==> src/rtl/timer_sequencer.sv <==
`default_nettype none
// ============================================================================
// Module   : timer_sequencer
// Purpose  : Periodic tick generator with finite/continuous bursts, pause/stop.
// Revision : 1.0  initial release
// ============================================================================
module timer_sequencer #(
    parameter int COUNT_WIDTH = 10,
    parameter int BURST_WIDTH = 8
) (
    input  logic                   i_CLK,
    input  logic                   i_RST,
    input  logic                   i_START,
    input  logic                   i_STOP,
    input  logic                   i_PAUSE,
    input  logic [COUNT_WIDTH-1:0] i_PERIOD,
    input  logic [BURST_WIDTH-1:0] i_BURST,
    output logic [COUNT_WIDTH-1:0] o_CNT,
    output logic                   o_TICK,
    output logic [BURST_WIDTH-1:0] o_BURST_CNT,
    output logic                   o_DONE,
    output logic                   o_BUSY,
    output logic [1:0]             o_STATE
);

    typedef enum logic [1:0] {
        S_IDLE   = 2'd0,
        S_RUN    = 2'd1,
        S_PAUSED = 2'd2,
        S_DONE   = 2'd3
    } state_t;

    localparam logic [COUNT_WIDTH-1:0] C_CNT_ONE   = {{(COUNT_WIDTH-1){1'b0}}, 1'b1};
    localparam logic [BURST_WIDTH-1:0] C_BURST_ONE = {{(BURST_WIDTH-1){1'b0}}, 1'b1};

    state_t                 r_state;
    logic [COUNT_WIDTH-1:0] r_period;
    logic [BURST_WIDTH-1:0] r_burst;
    logic [COUNT_WIDTH-1:0] r_cnt;
    logic [BURST_WIDTH-1:0] r_burst_cnt;
    logic                   r_tick;
    logic                   r_done;

    logic [COUNT_WIDTH-1:0] w_period_last;
    logic [BURST_WIDTH-1:0] w_burst_next;

    // r_period is never 0 while running, so period-1 cannot underflow.
    assign w_period_last = r_period - C_CNT_ONE;
    assign w_burst_next  = r_burst_cnt + C_BURST_ONE;

    always_ff @(posedge i_CLK or posedge i_RST) begin
        if (i_RST) begin
            r_state     <= S_IDLE;
            r_period    <= '0;
            r_burst     <= '0;
            r_cnt       <= '0;
            r_burst_cnt <= '0;
            r_tick      <= 1'b0;
            r_done      <= 1'b0;
        end else begin
            r_tick <= 1'b0;
            r_done <= 1'b0;
            if (i_STOP) begin
                r_state     <= S_IDLE;
                r_cnt       <= '0;
                r_burst_cnt <= '0;
            end else begin
                case (r_state)
                    S_IDLE, S_DONE: begin
                        if (i_START) begin
                            r_period    <= (i_PERIOD == '0) ? C_CNT_ONE : i_PERIOD;
                            r_burst     <= i_BURST;
                            r_cnt       <= '0;
                            r_burst_cnt <= '0;
                            r_state     <= S_RUN;
                        end
                    end
                    S_RUN, S_PAUSED: begin
                        // The edge that leaves PAUSED already counts, so a pause
                        // of N sampled edges delays the next tick by exactly N.
                        if (i_PAUSE) begin
                            r_state <= S_PAUSED;
                        end else if (r_cnt == w_period_last) begin
                            r_cnt       <= '0;
                            r_tick      <= 1'b1;
                            r_burst_cnt <= w_burst_next;
                            if ((r_burst != '0) && (w_burst_next == r_burst)) begin
                                r_state <= S_DONE;
                                r_done  <= 1'b1;
                            end else begin
                                r_state <= S_RUN;
                            end
                        end else begin
                            r_cnt   <= r_cnt + C_CNT_ONE;
                            r_state <= S_RUN;
                        end
                    end
                    default: r_state <= S_IDLE;
                endcase
            end
        end
    end

    assign o_STATE     = r_state;
    assign o_CNT       = r_cnt;
    assign o_BURST_CNT = r_burst_cnt;
    assign o_TICK      = r_tick;
    assign o_DONE      = r_done;
    assign o_BUSY      = (r_state == S_RUN) || (r_state == S_PAUSED);

endmodule
`default_nettype wire

==> config.mk <==
export PLATFORM = ihp-sg13g2
export DESIGN_NAME = timer_sequencer
export DESIGN_NICKNAME = d
export VERILOG_FILES = /design/src/rtl/timer_sequencer.sv
export SDC_FILE = /design/constraint.sdc
export NUM_CORES = 1
export LEC_CHECK = 0
export ABC_AREA = 1
export BUFFER_PORTS_ARGS = -buffer_cell sg13g2_buf_1
export CAP_MARGIN = 20
export CORE_ASPECT_RATIO = 2
export CORE_MARGIN = 20
export CORE_UTILIZATION = 25
export CTS_BUF_LIST = sg13g2_buf_2 sg13g2_buf_4 sg13g2_buf_8
export DETAILED_ROUTE_END_ITERATION = 6
export GPL_TIMING_DRIVEN = 0
export PLACE_DENSITY = 0.5
export SYNTH_ARGS = -nofsm -noshare
export SYNTH_HDL_FRONTEND = slang
export SYNTH_SLANG_ARGS = --single-unit
==> constraint.sdc <==
create_clock -name i_CLK -period 1.8 [get_ports i_CLK]
set_clock_uncertainty 0.15 [all_clocks]
set_input_delay 0.09 -clock i_CLK [delete_from_list [all_inputs] [get_ports i_CLK]]
set_output_delay 0.09 -clock i_CLK [all_outputs]
set_load 0.02 [all_outputs]
### After elaboration in Yosys (flattened, before gate mapping)

Cells that the tools add are included.

| word-level totals | value |
|---|---|
| register bits after elaboration | 40 |
| bits of input ports | 23 |
| output and inout port bits | 23 |
| word-level logic and storage cells | 55 |

| cells by class | value |
|---|---|
| add/subtract/negate cells | 3 |
| equality and inequality tests | 8 |
| muxes and demuxes | 26 |
| bitwise operators | 1 |
| reduce and logical (&&, ||, !) cells | 10 |

Operator list:

| operator | count |
|---|---|
| two-way mux 10 bit | 5 |
| two-way mux 8 bit | 4 |
| one-hot mux 10 bit (2 select lines) | 1 |
| one-hot mux 8 bit (2 select lines) | 1 |
| adder 10 x 1 -> 10 bit, second input constant | 1 |
| equality test 10 bit | 1 |
| zero test 10 bit | 1 |
| two-way mux 2 bit | 5 |
| subtractor 10 x 1 -> 10 bit, second input constant | 1 |
| two-way mux 1 bit | 9 |
| inequality test 3 bit, second input constant | 3 |
| adder 8 x 1 -> 8 bit, second input constant | 1 |
| equality test 8 bit | 1 |
| nonzero test 8 bit | 1 |
| AND reduction 3 bit | 2 |
| equality test 2 bit, second input constant | 2 |
| one-hot mux 2 bit (2 select lines) | 1 |
| OR reduction 2 bit | 2 |
| equality test 2 x 1 -> 1 bit, second input constant | 1 |
| zero test 2 bit | 1 |
| AND reduction 2 bit | 1 |
| logical AND 1 bit | 1 |
| logical OR 1 bit | 1 |
| inverter 1 bit | 1 |

### Logic depth before layout (Yosys ltp)

Gate-level depths: netlist (run 1).

| logic depth | value |
|---|---|
| depth in word-level cells | 8 |
| gate-level depth with buffers | 16 |
| depth with buffers taken out | 16 |

### Worst setup path after synthesis (run 1)

No wires, ideal clock.

| timing path | value |
|---|---|
| kind | register -> register |
| start point | register r_burst_cnt[0] (netlist: o_BURST_CNT[0]) |
| end point | register r_state[1] (netlist: o_STATE[1]) |
| library setup time | 120 ps |
| arrival time | 1325 ps |
| required time | 1530 ps |
| path slack | 205 ps |
| cell stages (with the launch flop) | 11 |
| buffers on the path | 0 |
| period minus slack after synthesis | 1595 ps |
| cells stage by stage | dfrbpq_1 > nand3_1 > nor3_1 > nand3_1 > nand2b_1 > nand2_1 > nand2_1 > nand2_1 > nor3_1 > nand3_1 > nand3_1 |

| on the way | value |
|---|---|
| word-level cells in the longest chain between the ends | 8 |

Ends and longest elaborated chain:

| element | RTL line | RTL |
|---|---|---|
| from (decl) | 40 | `logic [BURST_WIDTH-1:0] r_burst_cnt;` |
| from (signal assigned) | 86 | `r_burst_cnt <= w_burst_next;` |
| adder 8 x 1 -> 8 bit | 49 | `assign w_burst_next = r_burst_cnt + C_BURST_ONE;` |
| equality test 8 bit | 87 | `if ((r_burst != '0) && (w_burst_next == r_burst)) begin` |
| logical AND 1 bit | 87 |  |
| two-way mux 2 bit | 87 |  |
| two-way mux 2 bit | 83 | `end else if (r_cnt == w_period_last) begin` |
| two-way mux 2 bit | 81 | `if (i_PAUSE) begin` |
| one-hot mux 2 bit (2 select lines) | 68 | `case (r_state)` |
| two-way mux 2 bit | 63 | `if (i_STOP) begin` |
| to (signal assigned) | 64 | `r_state <= S_IDLE;` |
| to (signal assigned) | 82 | `r_state <= S_PAUSED;` |
| to (signal assigned) | 88 | `r_state <= S_DONE;` |
| to (decl) | 36 | `state_t r_state;` |

No other way between the ends.
A chain may end at the register's enable or synchronous reset.

### Final worst setup path (run 1)

| timing path | value |
|---|---|
| start point | register r_period[0] |
| end point | register r_burst_cnt[5] (netlist: o_BURST_CNT[5]) |

| on the way | value |
|---|---|
| word-level cells in the longest chain between the ends | 4 |

Ends and longest elaborated chain:

| element | RTL line | RTL |
|---|---|---|
| from (decl) | 37 | `logic [COUNT_WIDTH-1:0] r_period;` |
| from (signal assigned) | 71 | `r_period <= (i_PERIOD == '0) ? C_CNT_ONE : i_PERIOD;` |
| subtractor 10 x 1 -> 10 bit | 48 | `assign w_period_last = r_period - C_CNT_ONE;` |
| equality test 10 bit | 83 |  |
| inequality test 3 bit (no source line) | n/a |  |
| AND reduction 3 bit (no source line) | n/a |  |

No other way between the ends.

==> results.md, run 1 <==
* Leakage power at 687 nW
* Final worst-path cycle share at 98.2%
* Number of setup violations in the final report at 0
* 1st-iter DRT viols at 87
* Clock Sink Count at 40
* Top-level I/O count at 46
* Basic-gate share of the synthesized area counting and, or, nand and nor cells at 32.4%
* Fraction of the mapped netlist area in compound gates at 5.84%
* Worst-margin pin slew at 325 ps
* Area added between synthesis and finish at 32.1%
* Total via count after detailed routing at 2,215
* Nets@finish at 436
* Count of maximum capacitance violations at 0
* Die Wd at 132 um
* Overflow after GRT at 0
* Average instance area after synthesis at 13.9 um2
* Unrepaired setup endpoints after global routing: true
* Post-placement worst setup slack at -507 ps
* Worst path setup slack after routing at 33.0 ps
* Fraction of final layout cells with drive strength greater than 1 at 15.8%
* Number of antenna violations at the first check in global routing at 0
* Vias in the first global route at 2,220
* Final antenna-violating net count at 0
* Clock-pin slew on the worst setup and hold paths at 30 ps
* Placed Cells at 360
* Class of the tightest hold or removal check: in -> reg
* Count of unresolved DRC violations after routing at 0
* Count of input and output buffers at 45
* Number of flip-flops and latches in the synthesized netlist at 40
* Worst Setup End Kind: register
* Count of inserted antenna diode cells at 0
* Post-detailed-route wirelength per cell at 26.5 um
* Weighted congestion at the end of routability-driven global placement at 0.510
* Routed wire length at 10,900 um
* Post-route minimum period at 1770 ps
* Wire length of the first global-routing pass at 16,100 um
* Library cells used by synthesis at 25
* Critical Path AT at 1670 ps
* Net count of the mapped netlist at 325
* CP required at 1710 ps
* Classification of the worst setup path: reg -> reg
* Library cell with the largest summed area after synthesis: dfrbpq_1
* Peak ir drop on the vdd network at 0.00405 V
* Initial Util at 25.9%
* Final max-slew violation count at 0
* Share of the core filled with cells at 34.2%
* Post-route setup TNS at 0 ps
* Max-fanout violation count at 0
* Dominant synthesized flop cell: dfrbpq_1
* Top-count cell post-synth: nand2_1
* Count of inserted tapcells at 0
* Filler-free cell count of the finished design at 411
* GRT Resource Usage Total at 5.31%
* Fin. Hold Viols at 0
* Combined area of all synthesized cells at 0.00419 mm2
* Number of detailed-routing iterations run before antenna repair at 4
* Count of yosys warnings during synthesis at 1
* Clock Tree Buf Depth at 2
* HPWL after detailed placement at 8440 um
* Seq/Total Area, Yosys at 46.8%
* Row count at 47
* Clock root buffer: buf_8
* Max Clock Freq at 566 MHz
* Gate count after technology mapping at 302
* Clock buffers created by TritonCTS at 9
* Layout filler cell count at 1,118
* Number of levels the H-tree was split into at 3
* Maximum number of pins on one net before global-route repair at 9
* Clock tree from TritonCTS: built
* Remaining max-slew budget at the tightest pin at 87.0%
* Floorplan die area at 0.0293 mm2
* Run status: completed
* Post-synthesis mux area share at 0.866%
* Synth top area share at 46.8%
* Parity-gate share of the synthesized area counting xor and xnor cells at 8.32%
* Worst hold slack at 15.8 ps
* Height of the die at 223 um
* Area of the placeable core at 0.0162 mm2
* Main combinational cell family by area after synthesis: simple AND/OR/NAND/NOR gates
* Largest fanout on the critical path at 4
* Top post-synthesis cells by area: dfrbpq_1, nand2_1, nor2_1, xnor2_1, nand3_1
* Pwr dens at 622 mW/mm2
* Routed vias/inst at 5.39
* Category of the worst setup path launch point: register
* Clock Latency Late Sink at 180 ps
* Commonest cells post-synth: nand2_1, nor2_1, dfrbpq_1
-- flip-flops by register name, indices dropped and copies added, names as in the netlist --
| register | count |
|---|---|
| o_BURST_CNT | 8 |
| o_CNT | 10 |
| o_DONE | 1 |
| o_STATE | 2 |
| o_TICK | 1 |
| r_burst | 8 |
| r_period | 10 |
-- final timing paths --
| path | cells after the start | start | slack (ps) | endpoint |
|---|---|---|---|---|
| setup / recovery | 17 | r_period[0] | 30 | o_BURST_CNT[5] |
| hold / removal | 3 | i_PAUSE | 20 | o_STATE[1] |
| setup reg to reg | 17 | r_period[0] | 30 | o_BURST_CNT[5] |
| hold reg to reg | 2 | r_period[8] | 150 | r_period[8] |
| max in group asynchronous | 4 | i_RST | 840 | o_BURST_CNT[5] |
| min in group asynchronous | 2 | i_RST | 50 | r_burst[6] |
-- metrics by stage --
| step | power [mW] | cell area, um2 |
|---|---|---|
| after floorplan | 2.22 | 4190 |
| after global placement | 2.46 | 4520 |
| after detailed placement | 2.51 | 4610 |
| after CTS | 3.37 | 5380 |
| after global routing | 3.64 | 5540 |
| final | 3.44 | 5540 |
-- layer usage --
metal,share of wire (%),track usage [%],wire length [um]
Metal4,1.9,0,206
Metal3,35,6.24,3850
Metal2,63,16.5,6820
Metal5,0,0,0
-- power by group --
part | switching, mW | total [mW] | internal, mW
Clock | 0.244 | 0.611 | 0.367
Sequential | 0.109 | 1.63 | 1.52
Combinational | 0.664 | 1.20 | 0.536
-- final cells by class --
cell class	instances	area, um2	area share (%)
Buffer	5	36.3	0.656
Clock buffer	9	212	3.83
Multi-Input combinational cell	220	2110	38.1
Inverter	37	218	3.93
Sequential cell	40	1970	35.5
Timing Repair Buffer	100	996	18.0
-- kinds of logic (layout without fill, tap and decap cells) --
family | count (synthesis) | count (layout)
and+or+nand+nor | 168 | 168
buffers and inverters | 42 | 151
DFF | 40 | 40
AOI/OAI and AO/OA | 26 | 26
xor gates and xnor gates | 24 | 24
muxes | 2 | 2
-- critical path: stages, from the launching register on --
cell and delay [ps]:
dfrbpq_2 180, nor2_2 100, nand3_1 180, nor2_2 100
buf_1 100, nand2_2 60, nand2_2 40, xnor2_1 90
nor2_2 70, nand2_1 50, nor2b_1 70, nand2_2 80
nand2_2 50, nand2_2 70, buf_8 110, buf_16 80
nand2_2 30, nand2_1 40
-- cells in the final DEF (no fill, tap or decap) --
cell type	Yosys	layout
nand2_2	3	22
nand3_1	22	22
dlygate4sd3_1	0	17
nor3_2	0	2
dfrbpq_1	40	37
inv_1	35	34
nand3b_1	1	1
nor3_1	9	7
nor2_2	5	16
nor2b_1	5	5
o21ai_1	6	6
xnor2_1	20	20
buf_8	0	11
nor2_1	46	35
dfrbpq_2	0	3
a22oi_1	2	2
inv_8	0	1
nand4_1	5	5
nand2_1	65	46
mux2_1	2	2
a21oi_2	1	1
buf_1	5	80
inv_2	1	2
nor2b_2	1	1
xor2_1	4	4
nor4_1	1	1
nand2b_1	3	3
a21oi_1	17	17
buf_2	0	4
buf_16	0	2
and2_1	2	2
-- repair_timing --
action / 4_1_cts / 5_1_grt
setup buffers: 22 / 7
setup endpoints to repair: 20 / 20
resized for setup: 20 / 32
pin swaps: 11 / 13
hold buffers: 17 / 0
cloned: 0 / 0
hold endpoints to repair: 17 / 0
Power figures use the tool's default switching activity.
==> run 2, diff against run 1 <==
--- a/config.mk
+++ b/config.mk
@@ -6,7 +6,7 @@
 export NUM_CORES = 1
 export LEC_CHECK = 0
 export ABC_AREA = 1
-export BUFFER_PORTS_ARGS = -buffer_cell sg13g2_buf_1
+export BUFFER_PORTS_ARGS = -buffer_cell sg13g2_buf_4
 export CAP_MARGIN = 20
 export CORE_ASPECT_RATIO = 2
 export CORE_MARGIN = 20
==> constraint.sdc (replaced) <==
create_clock -name i_CLK -period 1.8 [get_ports i_CLK]
set_clock_uncertainty 0.15 [all_clocks]
set_input_delay 0.27 -clock i_CLK [delete_from_list [all_inputs] [get_ports i_CLK]]
set_output_delay 0.27 -clock i_CLK [all_outputs]
set_load 0.02 [all_outputs]
==> run 2 against run 1 <==
Net effect: sequential share of layout area up 0.99 points; combinational power down 12%; via count down 4.1%; highest routed layer unchanged; largest cell class unchanged; critical path type unchanged; cell count down 7.1%; clock-buffer cell count unchanged; setup slack better by 71 ps; design area down 2.7%.
==> results.md, run 2 (synthesis results as in run 1) <==
* Run status: completed
* Clock tree from TritonCTS: built
* Initial Util at 25.9%
* GRT Resource Usage Total at 5.13%
* Overflow after GRT at 0
* CP required at 1710 ps
* Largest fanout on the critical path at 4
* Die Wd at 132 um
* Top-level I/O count at 46
* Pwr dens at 609 mW/mm2
* Clock-pin slew on the worst setup and hold paths at 30 ps
* Overall power of the completed layout at 3.28 mW
* Clock Tree Buf Depth at 2
* Worst-margin pin slew at 308 ps
* Worst path setup slack after routing at 104 ps
* Count of input and output buffers at 45
* Count of unresolved DRC violations after routing at 0
* Height of the die at 223 um
* Routed wire length at 10,200 um
* Total via count after detailed routing at 2,125
* Area of the placeable core at 0.0162 mm2
* Post-detailed-route wirelength per cell at 26.7 um
* Post-route minimum period at 1700 ps
* Nets@finish at 407
* Max-fanout violation count at 0
* Most frequent cells in the layout: nand2_1, buf_4, nor2_1, dfrbpq_1, inv_1
* Clock Latency Late Sink at 180 ps
* Wire length of the first global-routing pass at 15,400 um
* Post-placement worst setup slack at -290 ps
* Number of antenna violations at the first check in global routing at 0
* 1st-iter DRT viols at 115
* Max Clock Freq at 590 MHz
* Count of inserted antenna diode cells at 0
* Placed Cells at 361
* Fraction of final layout cells with drive strength greater than 1 at 24.3%
* Leakage power at 699 nW
* CP startpoint: r_period[0]
* Count of inserted tapcells at 0
* Category of the worst setup path launch point: register
* Cts hold-fix bufs at 0
* Clock root buffer: buf_8
* HPWL after detailed placement at 8320 um
* Peak ir drop on the vdd network at 0.00676 V
* Number of setup violations in the final report at 0
* Floorplan die area at 0.0293 mm2
* Clock buffers created by TritonCTS at 9
* Remaining max-slew budget at the tightest pin at 87.7%
* Final max-slew violation count at 0
* Share of the core filled with cells at 33.2%
* Unrepaired setup endpoints after global routing: true
* Design Area, Final at 0.00539 mm2
* Routed vias/inst at 5.56
* Cell Area, Placed at 0.00494 mm2
* Maximum number of pins on one net before global-route repair at 9
* Layout filler cell count at 1,106
* Number of levels the H-tree was split into at 3
* Post-route setup TNS at 0 ps
* Worst hold slack at 123 ps
* Worst R2R Start: r_period[0]
* Vias in the first global route at 2,147
* Row count at 47
* Fin. Hold Viols at 0
* Final antenna-violating net count at 0
* Classification of the worst setup path: reg -> reg
* Most frequent standard cell in the layout excluding fill and tap cells: nand2_1
* Number of detailed-routing iterations run before antenna repair at 4
* Critical Path AT at 1610 ps
* Start point of the worst min-delay path: i_BURST[5]
* Final worst-path cycle share at 94.2%
* Filler-free cell count of the finished design at 382
* Worst Setup End Kind: register
* Weighted congestion at the end of routability-driven global placement at 0.510
* Clock Sink Count at 40
* Class of the tightest hold or removal check: in -> reg
* Count of maximum capacitance violations at 0
* Area added between synthesis and finish at 28.5%
==> run 2: changes by cell type in the layout (fill, tap and decap cells not counted), moves of 2 or more <==
cell,delta
buf_1,-54
buf_16,-2
buf_2,-3
buf_4,+46
dlygate4sd3_1,-17
nand2_1,+7
nand2_2,-7
nor2_1,+8
nor2_2,-8
==> run 2: path summary, 6_finish.rpt <==
check	to	slack, ps	cells past startpoint
hold / removal	r_burst[5]	120	3
min in group asynchronous	r_burst[5]	310	3
max in group asynchronous	r_period[1]	580	5
setup reg to reg	o_DONE	100	16
setup / recovery	o_DONE	100	16
hold reg to reg	r_period[8]	150	2
==> run 2: final cells by class <==
cell class | instances | area [um2] | area share (%)
Buffer | 5 | 36.3 | 0.674
Clock buffer | 9 | 212 | 3.94
Inverter | 37 | 210 | 3.91
Multi-Input combinational cell | 220 | 2060 | 38.3
Sequential cell | 40 | 1970 | 36.5
Timing Repair Buffer | 71 | 900 | 16.7
==> run 2: timing repair <==
item / in CTS / in global routing
gates resized for setup: 11 / 21
pin swaps: 8 / 13
endpoints found under the setup margin: 20 / 20
setup buffers: 10 / 3
==> run 2: metal layers <==
metal | GRT usage (%) | up-vias | wire length, um
Metal3 | 6.41 | 29 | 3730
Metal5 | 0 | - | 0
Metal2 | 15.4 | 945 | 6290
Metal1 | - | 1151 | -
Metal4 | 0 | 0 | 178
==> run 2: where the power goes <==
part / switching (mW) / total [mW] / internal [mW]
sequential: 0.111 / 1.63 / 1.52
combinational: 0.594 / 1.05 / 0.455
clock: 0.232 / 0.598 / 0.366
==> run 2: critical path, stage by stage, from the launching register on <==
cell,delay (ps)
dfrbpq_2,180
nor2_2,90
nand3_1,170
buf_1,120
nand2_2,30
nand2_2,60
xnor2_1,90
nand2_2,70
nor2_2,60
nand2_1,60
nor2b_1,80
nand2_2,80
buf_1,70
buf_1,60
buf_1,70
nor2_2,50
and2_1,80
==> run 3, diff against run 2 <==
--- a/config.mk
+++ b/config.mk
@@ -8,13 +8,13 @@
 export ABC_AREA = 1
 export BUFFER_PORTS_ARGS = -buffer_cell sg13g2_buf_4
 export CAP_MARGIN = 20
-export CORE_ASPECT_RATIO = 2
 export CORE_MARGIN = 20
-export CORE_UTILIZATION = 25
+export CORE_UTILIZATION = 55
 export CTS_BUF_LIST = sg13g2_buf_2 sg13g2_buf_4 sg13g2_buf_8
 export DETAILED_ROUTE_END_ITERATION = 6
 export GPL_TIMING_DRIVEN = 0
-export PLACE_DENSITY = 0.5
+export PLACE_DENSITY = 0.88
+export SLEW_MARGIN = 5
 export SYNTH_ARGS = -nofsm -noshare
 export SYNTH_HDL_FRONTEND = slang
 export SYNTH_SLANG_ARGS = --single-unit
==> constraint.sdc (replaced) <==
create_clock -name i_CLK -period 1.8 [get_ports i_CLK]
set_clock_uncertainty 0.15 [all_clocks]
set_input_delay 0.27 -clock i_CLK [delete_from_list [all_inputs] [get_ports i_CLK]]
set_output_delay 0.27 -clock i_CLK [all_outputs]
set_load 0.005 [all_outputs]
==> run 3 against run 2 <==
Net effect: sequential power about the same; critical path depth unchanged; setup slack got worse by 95 ps; wire length shrank 22%; first-iteration DRC count shrank 25%; register-to-register slack worse by 95 ps; core utilization grew 41 points; clock-buffer cell count is the same; combinational power barely moved; cell count up 0.52%; largest cell class unchanged.
==> results.md, run 3 (synthesis results as in run 1) <==
* Run status: completed
* Vias in the first global route at 2,040
* Flop2flop setup slack at 9 ps
* Top-level I/O count at 46
* Peak ir drop on the vdd network at 0.00794 V
* Fraction of final layout cells with drive strength greater than 1 at 23.7%
* Count of inserted tapcells at 0
* Area of the placeable core at 0.00722 mm2
* Classification of the worst setup path: reg -> reg
* Overall power of the completed layout at 3.07 mW
* GRT Resource Usage Total at 6.95%
* Worst path setup slack after routing at 8.72 ps
* Floorplan die area at 0.0162 mm2
* Fin. Hold Viols at 0
* Post-placement worst setup slack at -300 ps
* Most frequent cells in the layout: nand2_1, buf_4, nor2_1, dfrbpq_1, inv_1
* Worst R2R Start: r_period[0]
* Cts hold-fix bufs at 0
* Height of the die at 127 um
* Unrepaired setup endpoints after global routing: true
* Largest fanout on the critical path at 6
* Category of the worst setup path launch point: register
* Max-fanout violation count at 0
* Wire length of the first global-routing pass at 12,500 um
* Clock buffers created by TritonCTS at 9
* Row count at 22
* Die Wd at 127 um
* Count of maximum capacitance violations at 0
* Clock tree from TritonCTS: built
* Final antenna-violating net count at 0
* Post-route setup TNS at 0 ps
* CP startpoint: r_period[0]
* Crit Reg-Reg Endpoint: o_BURST_CNT[0]
* Number of antenna violations at the first check in global routing at 0
* Count of unresolved DRC violations after routing at 0
* Worst-margin pin slew at 228 ps
* Routed wire length at 8000 um
* Area added between synthesis and finish at 27.9%
* Critical Path AT at 1750 ps
* Clock Tree Buf Depth at 2
* HPWL after detailed placement at 6240 um
* Max Clock Freq at 558 MHz
* Class of the tightest hold or removal check: in -> reg
* Leakage power at 149 nW
* Count of input and output buffers at 45
* Clock-pin slew on the worst setup and hold paths at 40 ps
* Pwr dens at 574 mW/mm2
* Worst Setup End Kind: register
* Total via count after detailed routing at 2,114
* Number of setup violations in the final report at 0
* 1st-iter DRT viols at 86
* Maximum number of pins on one net before global-route repair at 9
* Post-detailed-route wirelength per cell at 20.8 um
* Clock Latency Late Sink at 230 ps
* Nets@finish at 409
* Clock root buffer: buf_4
* Worst hold path endpoint: r_period[5]
* Final worst-path cycle share at 99.5%
* Overflow after GRT at 0
* Remaining max-slew budget at the tightest pin at 90.9%
* Routed vias/inst at 5.51
* Start point of the worst min-delay path: i_PERIOD[5]
* Count of inserted antenna diode cells at 0
* Clock Sink Count at 40
* Weighted congestion at the end of routability-driven global placement at 0.555
* Number of cells on the worst reg-to-reg path at 16
* Initial Util at 58.0%
* Number of levels the H-tree was split into at 3
* Post-route minimum period at 1790 ps
* Most frequent standard cell in the layout excluding fill and tap cells: nand2_1
* CP required at 1760 ps
* Number of detailed-routing iterations run before antenna repair at 4
* Final max-slew violation count at 0
* Hold Path Cell Cnt at 3
## run 3: cell types whose count changed in the layout (fill, tap and decap cells not counted), moves of 5 or more
cell / change
buf_4: +8
buf_8: -8
nand2_1: +7
nand2_2: -7
nor2_1: -5
nor2_2: +5
## run 3: routing by layer
layer | up-vias | wire (um) | part of all wire (%) | GRT usage (%)
Metal5 | - | 0 | 0 | 0
Metal4 | 0 | 304 | 3.8 | 0
Metal3 | 60 | 3660 | 46 | 11.1
Metal2 | 900 | 4040 | 50 | 17.4
Metal1 | 1154 | - | - | -
## run 3: power breakdown
group / switching (mW) / internal (mW)
clock network: 0.181 / 0.183
logic: 0.553 / 0.528
registers: 0.114 / 1.52
total: 0.848 / 2.23
## run 3: worst max-delay path, stage by stage (launching register included)
cell and delay [ps]:
dfrbpq_2 190, nor2_2 80, nand3_1 170, nor2_2 90, nand3b_1 160, nand2_1 80, nand2_2 50, xnor2_1 120
nor2_2 80, nand2_2 70, nand2_2 50, buf_8 70, nand2_2 60, buf_8 110, buf_8 80, nand2_2 30
nand2_1 40
## run 3: final cells by class
type / instances / area (um2)
multi-input cells: 220 / 2050
inverters: 37 / 218
plain buffers: 5 / 36.3
flip-flops and latches: 40 / 1960
fillers: 348 / 1870
clock buffers: 9 / 131
repair buffers: 73 / 962
## run 3: worst max path at each step
stage,slack (ps),cells past startpoint,endpoint
after floorplan,270,10,o_STATE[1]
after global placement,20,9,o_STATE[1]
after detailed placement,-300,17,o_CNT[6]
after CTS,10,17,o_BURST_CNT[0]
after global routing,-110,16,o_BURST_CNT[1]
final,9,16,o_BURST_CNT[0]
## run 3: metrics by stage
step	cell area [um2]	hold WS [ps]	std cells	utilization (%)
2_1_floorplan	4190	118	302	-
3_3_place_gp	4840	130	347	67.0
3_5_place_dp	4940	135	360	68.3
4_1_cts	5190	65.0	378	71.9
5_1_grt	5360	50.4	384	74.2
6_report	5360	71.8	384	74.2
## run 3: repair_timing
action	in CTS	in global routing
pin swaps	4	9
gates resized for setup	11	23
setup buffers	9	7
setup endpoints to repair	19	20
